--- src/rtl/ppu_mem_arbiter.sv ---
// ppu_mem_arbiter
//   Shares the single-port VRAM (8000-9FFF) and OAM (FE00-FE9F) macros between
//   the CPU bus, the PPU fetch port and an OAM DMA engine. A CPU write to FF46
//   starts (or restarts) a DMA_LEN-byte copy from {FF46 value, 00} into OAM.
//   The copy alternates a system-bus read cycle with an OAM write cycle.
//   CPU access is gated by PPU mode: OAM is locked in modes 2/3, VRAM in mode 3.
//
// Ports
//   clk, rst_n                  clock, asynchronous active-low reset
//   cpu_addr/rd/wr/wdata/rdata  CPU bus; rdata valid the cycle after cpu_rd
//   lcd_on, ppu_mode            LCDC[7] and current PPU mode (2=SCAN, 3=DRAW)
//   ppu_rd/addr/rdata           PPU fetch port; rdata valid the cycle after ppu_rd
//   dma_active                  high from the FF46 write until the last OAM write
//   sys_rd/addr/rdata           DMA source read port; rdata valid one cycle later
//   vram_addr/rd/wr/rdata       VRAM macro, 1-cycle synchronous read latency
//   oam_addr/rd/wr/rdata        OAM macro, 1-cycle synchronous read latency
//   mem_wdata                   write data shared by both macros

module ppu_mem_arbiter #(
  parameter int unsigned DMA_LEN   = 160,
  parameter int unsigned DMA_DELAY = 1,
  parameter logic [7:0]  OPEN_BUS  = 8'hFF
) (
  input  logic        clk,
  input  logic        rst_n,
  // CPU / MMIO bus
  input  logic [15:0] cpu_addr,
  input  logic        cpu_rd,
  input  logic        cpu_wr,
  input  logic [7:0]  cpu_wdata,
  output logic [7:0]  cpu_rdata,
  // PPU status and fetch port
  input  logic        lcd_on,
  input  logic [1:0]  ppu_mode,
  input  logic        ppu_rd,
  input  logic [15:0] ppu_addr,
  output logic [7:0]  ppu_rdata,
  // DMA engine
  output logic        dma_active,
  output logic        sys_rd,
  output logic [15:0] sys_addr,
  input  logic [7:0]  sys_rdata,
  // VRAM macro
  output logic [12:0] vram_addr,
  output logic        vram_rd,
  output logic        vram_wr,
  input  logic [7:0]  vram_rdata,
  // OAM macro
  output logic [7:0]  oam_addr,
  output logic        oam_rd,
  output logic        oam_wr,
  input  logic [7:0]  oam_rdata,
  // shared write data
  output logic [7:0]  mem_wdata
);

  typedef enum logic [1:0] {
    DMA_IDLE,
    DMA_WAIT,
    DMA_RD,
    DMA_WR
  } dma_state_e;

  // Which macro a registered read came from; steers the returned data.
  typedef enum logic [1:0] {
    SRC_NONE,
    SRC_VRAM,
    SRC_OAM
  } rd_src_e;

  localparam logic [15:0] DMA_REG_ADDR = 16'hFF46;
  localparam logic [7:0]  OAM_SIZE     = 8'hA0;
  localparam logic [7:0]  IDX_LAST     = 8'(DMA_LEN - 1);
  localparam int unsigned DLY_W        = (DMA_DELAY > 1) ? $clog2(DMA_DELAY) : 1;
  // Unused when DMA_DELAY is 0: the WAIT state is skipped entirely.
  localparam logic [DLY_W-1:0] DLY_LAST = DLY_W'(DMA_DELAY - 1);

  // ---------------------------------------------------------------------------
  // Address decode and ownership
  // ---------------------------------------------------------------------------
  logic cpu_hit_vram, cpu_hit_oam;
  logic ppu_hit_vram, ppu_hit_oam;
  logic ppu_owns_vram, ppu_owns_oam;
  logic dma_owns_oam, dma_rd_slot, dma_wr_slot, dma_restart;
  logic cpu_vram_go, cpu_oam_go, ppu_vram_go, ppu_oam_go;

  dma_state_e       state_q, state_d;
  logic [7:0]       src_q, src_d;
  logic [7:0]       idx_q, idx_d;
  logic [DLY_W-1:0] dly_q, dly_d;
  rd_src_e          cpu_src_q, cpu_src_d;
  rd_src_e          ppu_src_q, ppu_src_d;

  assign cpu_hit_vram = (cpu_addr[15:13] == 3'b100);
  assign cpu_hit_oam  = (cpu_addr[15:8] == 8'hFE) && (cpu_addr[7:0] < OAM_SIZE);
  assign ppu_hit_vram = (ppu_addr[15:13] == 3'b100);
  assign ppu_hit_oam  = (ppu_addr[15:8] == 8'hFE) && (ppu_addr[7:0] < OAM_SIZE);

  // PPU locks are mode-based: the CPU is shut out for the whole mode,
  // whether or not the PPU happens to fetch in a given cycle.
  assign ppu_owns_vram = lcd_on && (ppu_mode == 2'd3);
  assign ppu_owns_oam  = lcd_on && ppu_mode[1];

  assign dma_rd_slot  = (state_q == DMA_RD);
  assign dma_wr_slot  = (state_q == DMA_WR);
  assign dma_owns_oam = dma_rd_slot || dma_wr_slot;
  assign dma_restart  = cpu_wr && (cpu_addr == DMA_REG_ADDR);
  assign dma_active   = (state_q != DMA_IDLE);

  // The PPU may still read OAM in the DMA source-read cycle, never in the
  // DMA write cycle.
  assign ppu_vram_go = ppu_rd && ppu_hit_vram && ppu_owns_vram;
  assign ppu_oam_go  = ppu_rd && ppu_hit_oam && ppu_owns_oam && !dma_wr_slot;

  // A CPU VRAM write in the DMA write cycle is dropped: mem_wdata is shared
  // and already carries the DMA byte. A simultaneous rd+wr is a write only.
  assign cpu_vram_go = cpu_hit_vram && !ppu_owns_vram &&
                       (cpu_wr ? !dma_wr_slot : cpu_rd);
  assign cpu_oam_go  = cpu_hit_oam && !ppu_owns_oam && !dma_owns_oam &&
                       (cpu_wr || cpu_rd);

  // ---------------------------------------------------------------------------
  // DMA sequencer: next state
  // ---------------------------------------------------------------------------
  // NOTE: every signal written here gets a default first, so no path can
  // leave one unassigned and infer a latch.
  always_comb begin
    state_d = state_q;
    src_d   = src_q;
    idx_d   = idx_q;
    dly_d   = dly_q;
    if (dma_restart) begin
      // A new FF46 write wins from any state and abandons the byte in flight.
      src_d   = cpu_wdata;
      idx_d   = '0;
      dly_d   = '0;
      state_d = (DMA_DELAY == 0) ? DMA_RD : DMA_WAIT;
    end else begin
      unique case (state_q)
        DMA_WAIT: begin
          if (dly_q == DLY_LAST) state_d = DMA_RD;
          else                   dly_d   = dly_q + 1'b1;
        end
        DMA_RD:   state_d = DMA_WR;
        DMA_WR: begin
          if (idx_q == IDX_LAST) begin
            state_d = DMA_IDLE;
            idx_d   = '0;
          end else begin
            state_d = DMA_RD;
            idx_d   = idx_q + 8'd1;
          end
        end
        default: ;
      endcase
    end
  end

  // ---------------------------------------------------------------------------
  // Memory port steering
  // ---------------------------------------------------------------------------
  always_comb begin
    vram_addr = '0;
    vram_rd   = 1'b0;
    vram_wr   = 1'b0;
    oam_addr  = '0;
    oam_rd    = 1'b0;
    oam_wr    = 1'b0;
    mem_wdata = '0;
    sys_rd    = 1'b0;
    sys_addr  = '0;
    cpu_src_d = SRC_NONE;
    ppu_src_d = SRC_NONE;

    // The restart cycle issues no DMA strobe for the abandoned byte.
    if (dma_rd_slot && !dma_restart) begin
      sys_rd   = 1'b1;
      sys_addr = {src_q, idx_q};
    end
    if (dma_wr_slot && !dma_restart) begin
      oam_wr    = 1'b1;
      oam_addr  = idx_q;
      mem_wdata = sys_rdata;
    end

    if (ppu_vram_go) begin
      vram_rd   = 1'b1;
      vram_addr = ppu_addr[12:0];
      ppu_src_d = SRC_VRAM;
    end
    if (ppu_oam_go) begin
      oam_rd    = 1'b1;
      oam_addr  = ppu_addr[7:0];
      ppu_src_d = SRC_OAM;
    end

    // The go terms above are mutually exclusive per macro, so the CPU never
    // overrides a port already claimed by the PPU or the DMA.
    if (cpu_vram_go) begin
      vram_addr = cpu_addr[12:0];
      vram_wr   = cpu_wr;
      vram_rd   = !cpu_wr;
      if (cpu_wr) mem_wdata = cpu_wdata;
      else        cpu_src_d = SRC_VRAM;
    end
    if (cpu_oam_go) begin
      oam_addr = cpu_addr[7:0];
      oam_wr   = cpu_wr;
      oam_rd   = !cpu_wr;
      if (cpu_wr) oam_wdata_sel: mem_wdata = cpu_wdata;
      else        cpu_src_d = SRC_OAM;
    end

    // Strobes and addresses partly follow the live bus inputs, so they are
    // also forced quiet while reset is asserted.
    if (!rst_n) begin
      vram_addr = '0;
      vram_rd   = 1'b0;
      vram_wr   = 1'b0;
      oam_addr  = '0;
      oam_rd    = 1'b0;
      oam_wr    = 1'b0;
      mem_wdata = '0;
      sys_rd    = 1'b0;
      sys_addr  = '0;
    end
  end

  // Read data follows the owner tag captured with the strobe, so a mode
  // change between request and data cannot misroute it.
  always_comb begin
    unique case (cpu_src_q)
      SRC_VRAM: cpu_rdata = vram_rdata;
      SRC_OAM:  cpu_rdata = oam_rdata;
      default:  cpu_rdata = OPEN_BUS;
    endcase
    unique case (ppu_src_q)
      SRC_VRAM: ppu_rdata = vram_rdata;
      SRC_OAM:  ppu_rdata = oam_rdata;
      default:  ppu_rdata = OPEN_BUS;
    endcase
  end

  // ---------------------------------------------------------------------------
  // State registers
  // ---------------------------------------------------------------------------
  // NOTE: sequential state uses non-blocking assignments so every flop
  // samples the pre-edge value of every other flop.
  always_ff @(posedge clk or negedge rst_n) begin
    if (!rst_n) begin
      state_q   <= DMA_IDLE;
      src_q     <= '0;
      idx_q     <= '0;
      dly_q     <= '0;
      cpu_src_q <= SRC_NONE;
      ppu_src_q <= SRC_NONE;
    end else begin
      state_q   <= state_d;
      src_q     <= src_d;
      idx_q     <= idx_d;
      dly_q     <= dly_d;
      cpu_src_q <= cpu_src_d;
      ppu_src_q <= ppu_src_d;
    end
  end

endmodule

--- config.mk ---
export PLATFORM = ihp-sg13g2
export DESIGN_NAME = ppu_mem_arbiter
export DESIGN_NICKNAME = d
export VERILOG_FILES = /design/src/rtl/ppu_mem_arbiter.sv
export SDC_FILE = /design/constraint.sdc
export NUM_CORES = 1
export LEC_CHECK = 0
export BUFFER_PORTS_ARGS = -buffer_cell sg13g2_buf_4
export CORE_UTILIZATION = 48
export DETAILED_ROUTE_END_ITERATION = 16
export HOLD_SLACK_MARGIN = 0.08
export PLACE_DENSITY = 0.88
export SYNTH_ARGS = -nofsm -noshare
export SYNTH_HDL_FRONTEND = slang
export SYNTH_SLANG_ARGS = --single-unit
--- constraint.sdc ---
create_clock -name clk -period 2.4 [get_ports clk]
set_clock_uncertainty 0.1 [all_clocks]
set_input_delay 0.24 -clock clk [delete_from_list [all_inputs] [get_ports clk]]
set_output_delay 0.24 -clock clk [all_outputs]
set_load 0.02 [all_outputs]
==> results of run 1 <==
## layout make-up
type | instances | area [sq um]
clock inverters | 2 | 10.9
fillers | 278 | 1140
clock buffers | 5 | 72.6
repair buffers | 160 | 2160
multi-input cells | 195 | 1870
inverters | 33 | 180
flip-flops and latches | 22 | 1080
## cell families after synthesis
logic type      share of synthesized area [%]
simple gates                             32.0
flops                                    33.0
compound gates                           22.6
buf+inv                                  9.62
xor+xnor                                 2.67
## metal layers
| metal | track usage, % | vias up |
|---|---|---|
| Metal1 | - | 1241 |
| Metal2 | 30.1 | 1097 |
| Metal3 | 14.7 | 99 |
| Metal4 | 0.172 | 0 |
| Metal5 | 0 | - |
## stage by stage
| stage | area, sq um | instances | hold WS [ns] |
|---|---|---|---|
| after global placement | 5290 | 410 | 0.171 |
| final | 5380 | 417 | 0.147 |
| after CTS | 5380 | 417 | 0.138 |
| after detailed placement | 5290 | 410 | 0.176 |
| after floorplan | 3260 | 264 | 0.162 |
| after global routing | 5380 | 417 | 0.145 |
## worst max-delay path, stage by stage
cell	delay (ns)
buf_4	0.07
and4_1	0.15
nand4_1	0.25
or4_1	0.34
buf_1	0.16
buf_1	0.16
nand3_1	0.08
o21ai_1	0.09
buf_4	0.12
## layout by cell type (no fill, tap or decap), types with 4 or more instances in the layout
master and instances:
nand3_1 17, and4_1 4, nor2_1 32, and2_1 27
inv_1 35, nand4_1 6, a21oi_1 13, nor2b_1 5
buf_1 22, buf_4 143, dfrbpq_1 22, nand2_1 15
o21ai_1 21, a22oi_1 36
## power groups by stage
stage               clock (W)  combinational [W]  sequential [W]
floorplan                   0           0.000313        0.000647
global placement            0           0.000564        0.000664
detailed placement          0           0.000578        0.000665
CTS                  0.000162           0.000583        0.000661
global route         0.000178           0.000627        0.000670
finish               0.000158           0.000581        0.000661
## state kept, by name, indices dropped and copies added, names as in the netlist
name and count:
src_q 8, ppu_src_q 2, idx_q 8, state_q 2, cpu_src_q 2
## worst max-delay path by stage
stage                            start  slack (ns)            to
after global placement    cpu_addr[12]        0.52  mem_wdata[2]
after CTS                 cpu_addr[12]        0.42  mem_wdata[7]
after floorplan           cpu_addr[12]        0.78  sys_addr[10]
final                     cpu_addr[12]        0.40  mem_wdata[7]
after detailed placement  cpu_addr[12]        0.45  mem_wdata[4]
after global routing      cpu_addr[12]        0.32  mem_wdata[7]
==> impl_metrics.py, run 1 <==
metrics = {
    "run_status": {
        "status": "finished clean",
    },
    "floorplan": {
        "ios": 139,
        "die_area_sq_um": 13800,
        "die_y_um": 117,
        "rows": 21,
        "core_area_sq_um": 6520,
        "die_x_um": 117,
        "start_util_pct": 50.1,
        "taps": 0,
    },
    "routing": {
        "routed_via_density": 5.84,
        "detail-route-antenna-nets": 0,
        "wl_um": 10800,
        "drtPass1Iterations": 4,
        "drtIter0Drc": 134,
        "wl_metal4_um": 558,
        "wire_per_inst_um": 26.0,
        "wl_metal2_um": 6030,
        "remaining_drc_errors": 0,
        "metal3_length_um": 4250,
        "num_vias": 2437,
        "highest-signal-layer": "Metal4",
    },
    "place": {
        "pre_cts_slack_ns": 0.454,
        "dp_hpwl_um": 9160,
        "gp_congestion": 0.585,
        "port_buffers": 138,
    },
    "timing": {
        "slew_headroom_pct": 82.3,
        "fmax_ghz": 0.499,
        "setup_ws_ns": 0.395,
        "rsz0062_at_grt": "false",
        "drv_fanout": 0,
        "layout_min_cycle_time_ns": 2.00,
        "final_hold_viol_count": 0,
        "post-route-period-util_pct": 83.5,
        "worstMarginPinSlew_ns": 0.445,
        "finalSetupTns_ns": 0,
        "drv_slew": 0,
        "finalSetupViolations": 0,
    },
    "synthesis": {
        "synth_area_leaders": "dfrbpq_1 33%, a22oi_1 12%, and2_1 7.5%, nor2_1 7.1%, o21ai_1 5.8%",
        "ys.flop_type": "dfrbpq_1",
        "seq_area_frac_synth_pct": 33.0,
        "synth-seq-cells": 22,
        "synth.largest_area_cell": "dfrbpq_1",
        "synthesis.nets": 336,
        "syn_area_sq_um": 3260,
        "synth_most_common_cell": "a22oi_1",
        "yosysWarnings": 1,
        "synth.avg_cell_area_sq_um": 12.4,
        "netlist_instances": 264,
        "synth.distinct_cells": 27,
        "synth_top_cell_area_share_pct": 33.0,
        "synth_commonest_cells": "36 x a22oi_1, 33 x inv_1, 32 x nor2_1, 27 x and2_1, 22 x dfrbpq_1",
    },
    "clock_tree": {
        "clkSinkCount": 22,
        "holdBufCountCts": 0,
        "cts_resized": 0,
        "clk_pin_slew_worst_paths_ns": 0.05,
        "postCtsSetupBuffers": 0,
        "cts_buffers": 5,
        "clock_latency_ns": 0.19,
        "cts_tree": "built",
        "h-tree-depth": 2,
        "clock-root-buffer": "buf_4",
        "cts_buffer_depth": 2,
    },
    "job": {
        "max-cap-violations": 0,
    },
    "setup_path": {
        "reg2reg_from": "state_q[1]",
        "cp_data_required_time_ns": 2.06,
        "crit_path_end_kind": "output port",
        "critPathKind": "input port to output port",
        "reg2reg_depth": 4,
        "r2r_slack_ns": 1.14,
        "crit_fanout": 8,
        "timing.rr.end": "ppu_src_q[1]",
        "startpoint_type": "input port",
        "worstPathArrival_ns": 1.66,
    },
    "finish": {
        "fin_util_pct": 82.5,
        "nets": 489,
        "antenna_cells": 0,
        "drive_gt1_share_pct": 35.0,
        "syn2layout_area_growth_pct": 64.7,
    },
    "power_and_ir_drop": {
        "p_per_area_nw_per_um2": 261,
        "p_total_w": 0.00140,
        "max-vdd-ir-drop_v": 0.00231,
        "p_sw_w": 0.000434,
        "power_frac_comb_pct": 41.5,
        "p_leak_nw": 120,
        "seqPwrFrac_pct": 47.2,
        "p_clk_share_pct": 11.3,
        "switching_share_pct": 31.0,
        "p_int_w": 0.000967,
    },
    "hold_path": {
        "hp-class": "input port to async pin",
    },
    "grt": {
        "grt_pass1_vias": 2349,
        "track_usage_pct": 10.7,
        "antenna_found_initial": 0,
        "grt_max_degree": 9,
        "grt_first_pass_wirelength_um": 16600,
        "grt_overflow_total": 0,
    },
}
(Power assumes the default switching activity.)
==> run 2: changes to the inputs <==
Settings changed: ABC_AREA set to 1, CORE_UTILIZATION 48 to 46, PLACE_DENSITY 0.88 to 0.82.
Clock period 2.4 ns to 2 ns, I/O delays scaled along.
==> impl_metrics.py, run 2 <==
metrics = {
    "finish": {
        "final_cells": 470,
        "antenna_cells": 0,
        "drive_gt1_share_pct": 34.7,
        "fillCellCount": 387,
        "multiInputGateArea_sq_um": 2190,
        "reg_top3": "idx_q x8, src_q x8",
        "mostFrequentLayoutCells": "143 x buf_4, 49 x nor2_1, 47 x inv_1",
        "register_area_sq_um": 1080,
        "final_common_cell": "buf_4",
        "nets": 542,
        "syn2layout_area_growth_pct": 57.0,
    },
    "timing": {
        "layout_min_cycle_time_ns": 1.86,
        "fmax_ghz": 0.539,
        "final_hold_viol_count": 0,
        "drv_slew": 0,
        "worstMarginPinSlew_ns": 0.324,
        "finalSetupViolations": 0,
        "rsz0062_at_grt": "false",
        "finalSetupTns_ns": 0,
        "drv_fanout": 0,
        "slew_headroom_pct": 87.1,
        "post-route-period-util_pct": 92.8,
    },
    "hold_path": {
        "min_from": "cpu_wdata[4]",
        "min_to": "src_q[4]",
        "hp-class": "input port to register",
        "holdPathStages": 2,
    },
    "clock_tree": {
        "clock-root-buffer": "buf_4",
        "clock_latency_ns": 0.19,
        "cts_buffers": 5,
        "clk_pin_slew_worst_paths_ns": 0.04,
        "clkSinkCount": 22,
        "h-tree-depth": 2,
        "cts_tree": "built",
        "cts_buffer_depth": 2,
    },
    "setup_path": {
        "r2r_slack_ns": 0.87,
        "cp_data_required_time_ns": 1.70,
        "reg2reg_from": "state_q[1]",
        "reg2reg_depth": 5,
        "startpoint_type": "input port",
        "worstPathArrival_ns": 1.56,
        "timing.rr.end": "idx_q[3]",
        "crit_path_end_kind": "output port",
        "critPathKind": "input port to output port",
        "crit_fanout": 8,
    },
    "routing": {
        "drtPass1Iterations": 4,
        "wl_metal4_um": 387,
        "wire_per_inst_um": 24.5,
        "wl_metal2_um": 5730,
        "drtIter0Drc": 150,
        "metal3_length_um": 5400,
        "remaining_drc_errors": 0,
        "wl_um": 11500,
        "highest-signal-layer": "Metal4",
        "num_vias": 2644,
        "routed_via_density": 5.63,
        "detail-route-antenna-nets": 0,
    },
    "floorplan": {
        "rows": 23,
        "taps": 0,
        "die_y_um": 124,
        "die_area_sq_um": 15500,
        "start_util_pct": 47.5,
        "core_area_sq_um": 7720,
        "ios": 139,
        "die_x_um": 124,
    },
    "job": {
        "max-cap-violations": 0,
    },
    "synthesis": {
        "ys.flop_type": "dfrbpq_1",
        "seq_area_frac_synth_pct": 29.4,
        "synth_commonest_cells": "49 x nor2_1, 45 x inv_1, 41 x nand2_1, 29 x a22oi_1, 24 x nand3_1",
        "syn_area_sq_um": 3670,
        "synth_top_cell_area_share_pct": 29.4,
        "synth_area_leaders": "dfrbpq_1 29%, nor2_1 9.7%, a22oi_1 8.6%, nand2_1 8.1%, inv_1 6.7%",
        "synth.avg_cell_area_sq_um": 11.5,
        "yosysWarnings": 1,
        "synth_most_common_cell": "nor2_1",
        "synth.distinct_cells": 26,
        "synth.largest_area_cell": "dfrbpq_1",
        "synthesis.nets": 390,
        "netlist_instances": 318,
        "synth-seq-cells": 22,
    },
    "power_and_ir_drop": {
        "max-vdd-ir-drop_v": 0.00311,
        "p_total_w": 0.00113,
        "p_per_area_nw_per_um2": 197,
        "p_leak_nw": 166,
    },
    "grt": {
        "grt_pass1_vias": 2616,
        "grt_max_degree": 9,
        "antenna_found_initial": 0,
        "track_usage_pct": 10.3,
        "grt_first_pass_wirelength_um": 18000,
        "grt_overflow_total": 0,
    },
    "place": {
        "port_buffers": 138,
        "dp_cells": 462,
        "dp_hpwl_um": 10000,
        "gp_congestion": 0.572,
    },
    "run_status": {
        "status": "finished clean",
    },
}
-- run 2: cell count changes after synthesis, moves of 7 or more --
cell and change:
inv_1 +12, buf_1 -7, nand2_1 +26, nand3_1 +7, a22oi_1 -7, and2_1 -10, nor2_1 +17, mux2_1 +8
nor3_1 +11
-- run 2: how the worst max path moves through the flow --
stage | startpoint | endpoint | slack [ns] | cells after the start
4_1_cts | cpu_wr | oam_addr[5] | 0.1 | 11
6_report | cpu_wr | vram_addr[12] | 0.14 | 10
3_3_place_gp | cpu_wr | vram_addr[5] | 0.49 | 9
2_1_floorplan | cpu_addr[10] | sys_addr[10] | 0.81 | 6
3_5_place_dp | cpu_addr[13] | oam_addr[5] | 0.41 | 11
5_1_grt | cpu_wr | oam_addr[2] | 0.01 | 13
-- run 2: critical path, cell delays in order --
cell	delay, ns
dlygate4sd3_1	0.36
buf_4	0.11
nor2_1	0.05
nor4_1	0.15
nand2_2	0.12
inv_2	0.09
buf_1	0.18
a22oi_1	0.09
nor2_1	0.08
buf_4	0.12
-- run 2: stage by stage --
stage	utilization (%)	instance area, sq um	setup slack [ns]	hold slack, ns
CTS	74.6	5760	0.0971	0.0885
detailed placement	73.3	5660	0.413	0.200
global route	74.6	5760	0.0123	0.0887
floorplan	-	3670	0.811	0.164
global placement	73.3	5660	0.492	0.207
finish	74.6	5760	0.144	0.0980
-- run 2: logic make-up after synthesis --
family / count (synthesis) / share of synthesized area, %
flops: 22 / 29.4
compound gates: 51 / 14.0
xor+xnor: 1 / 0.396
simple gates: 178 / 41.3
mux: 8 / 3.96
buf+inv: 58 / 11.0
-- run 2: layout make-up --
| class | instances | area share, % |
|---|---|---|
| clock inverters | 2 | 0.189 |
| multi-input cells | 238 | 38.1 |
| clock buffers | 5 | 1.26 |
| flip-flops and latches | 22 | 18.7 |
| repair buffers | 154 | 37.0 |
| inverters | 49 | 4.82 |
-- run 2: timing repair --
action,in CTS,in global routing
endpoints found under the hold margin,2,0
hold buffers,1,0
setup buffers,0,0
gates resized for setup,0,2
endpoints found under the setup margin,0,7
-- run 2: per-layer routing --
layer   up-vias  track usage (%)
Metal1     1372                -
Metal2     1194             25.9
Metal4        0                0
Metal3       78             16.3
Metal5        -                0
-- run 2: where the power goes --
group	switching, W	total, W	internal (W)
registers	0.0000321	0.000675	0.000643
clock network	0.0000979	0.000193	0.0000951
logic	0.000128	0.000267	0.000138
total	0.000258	0.00113	0.000876
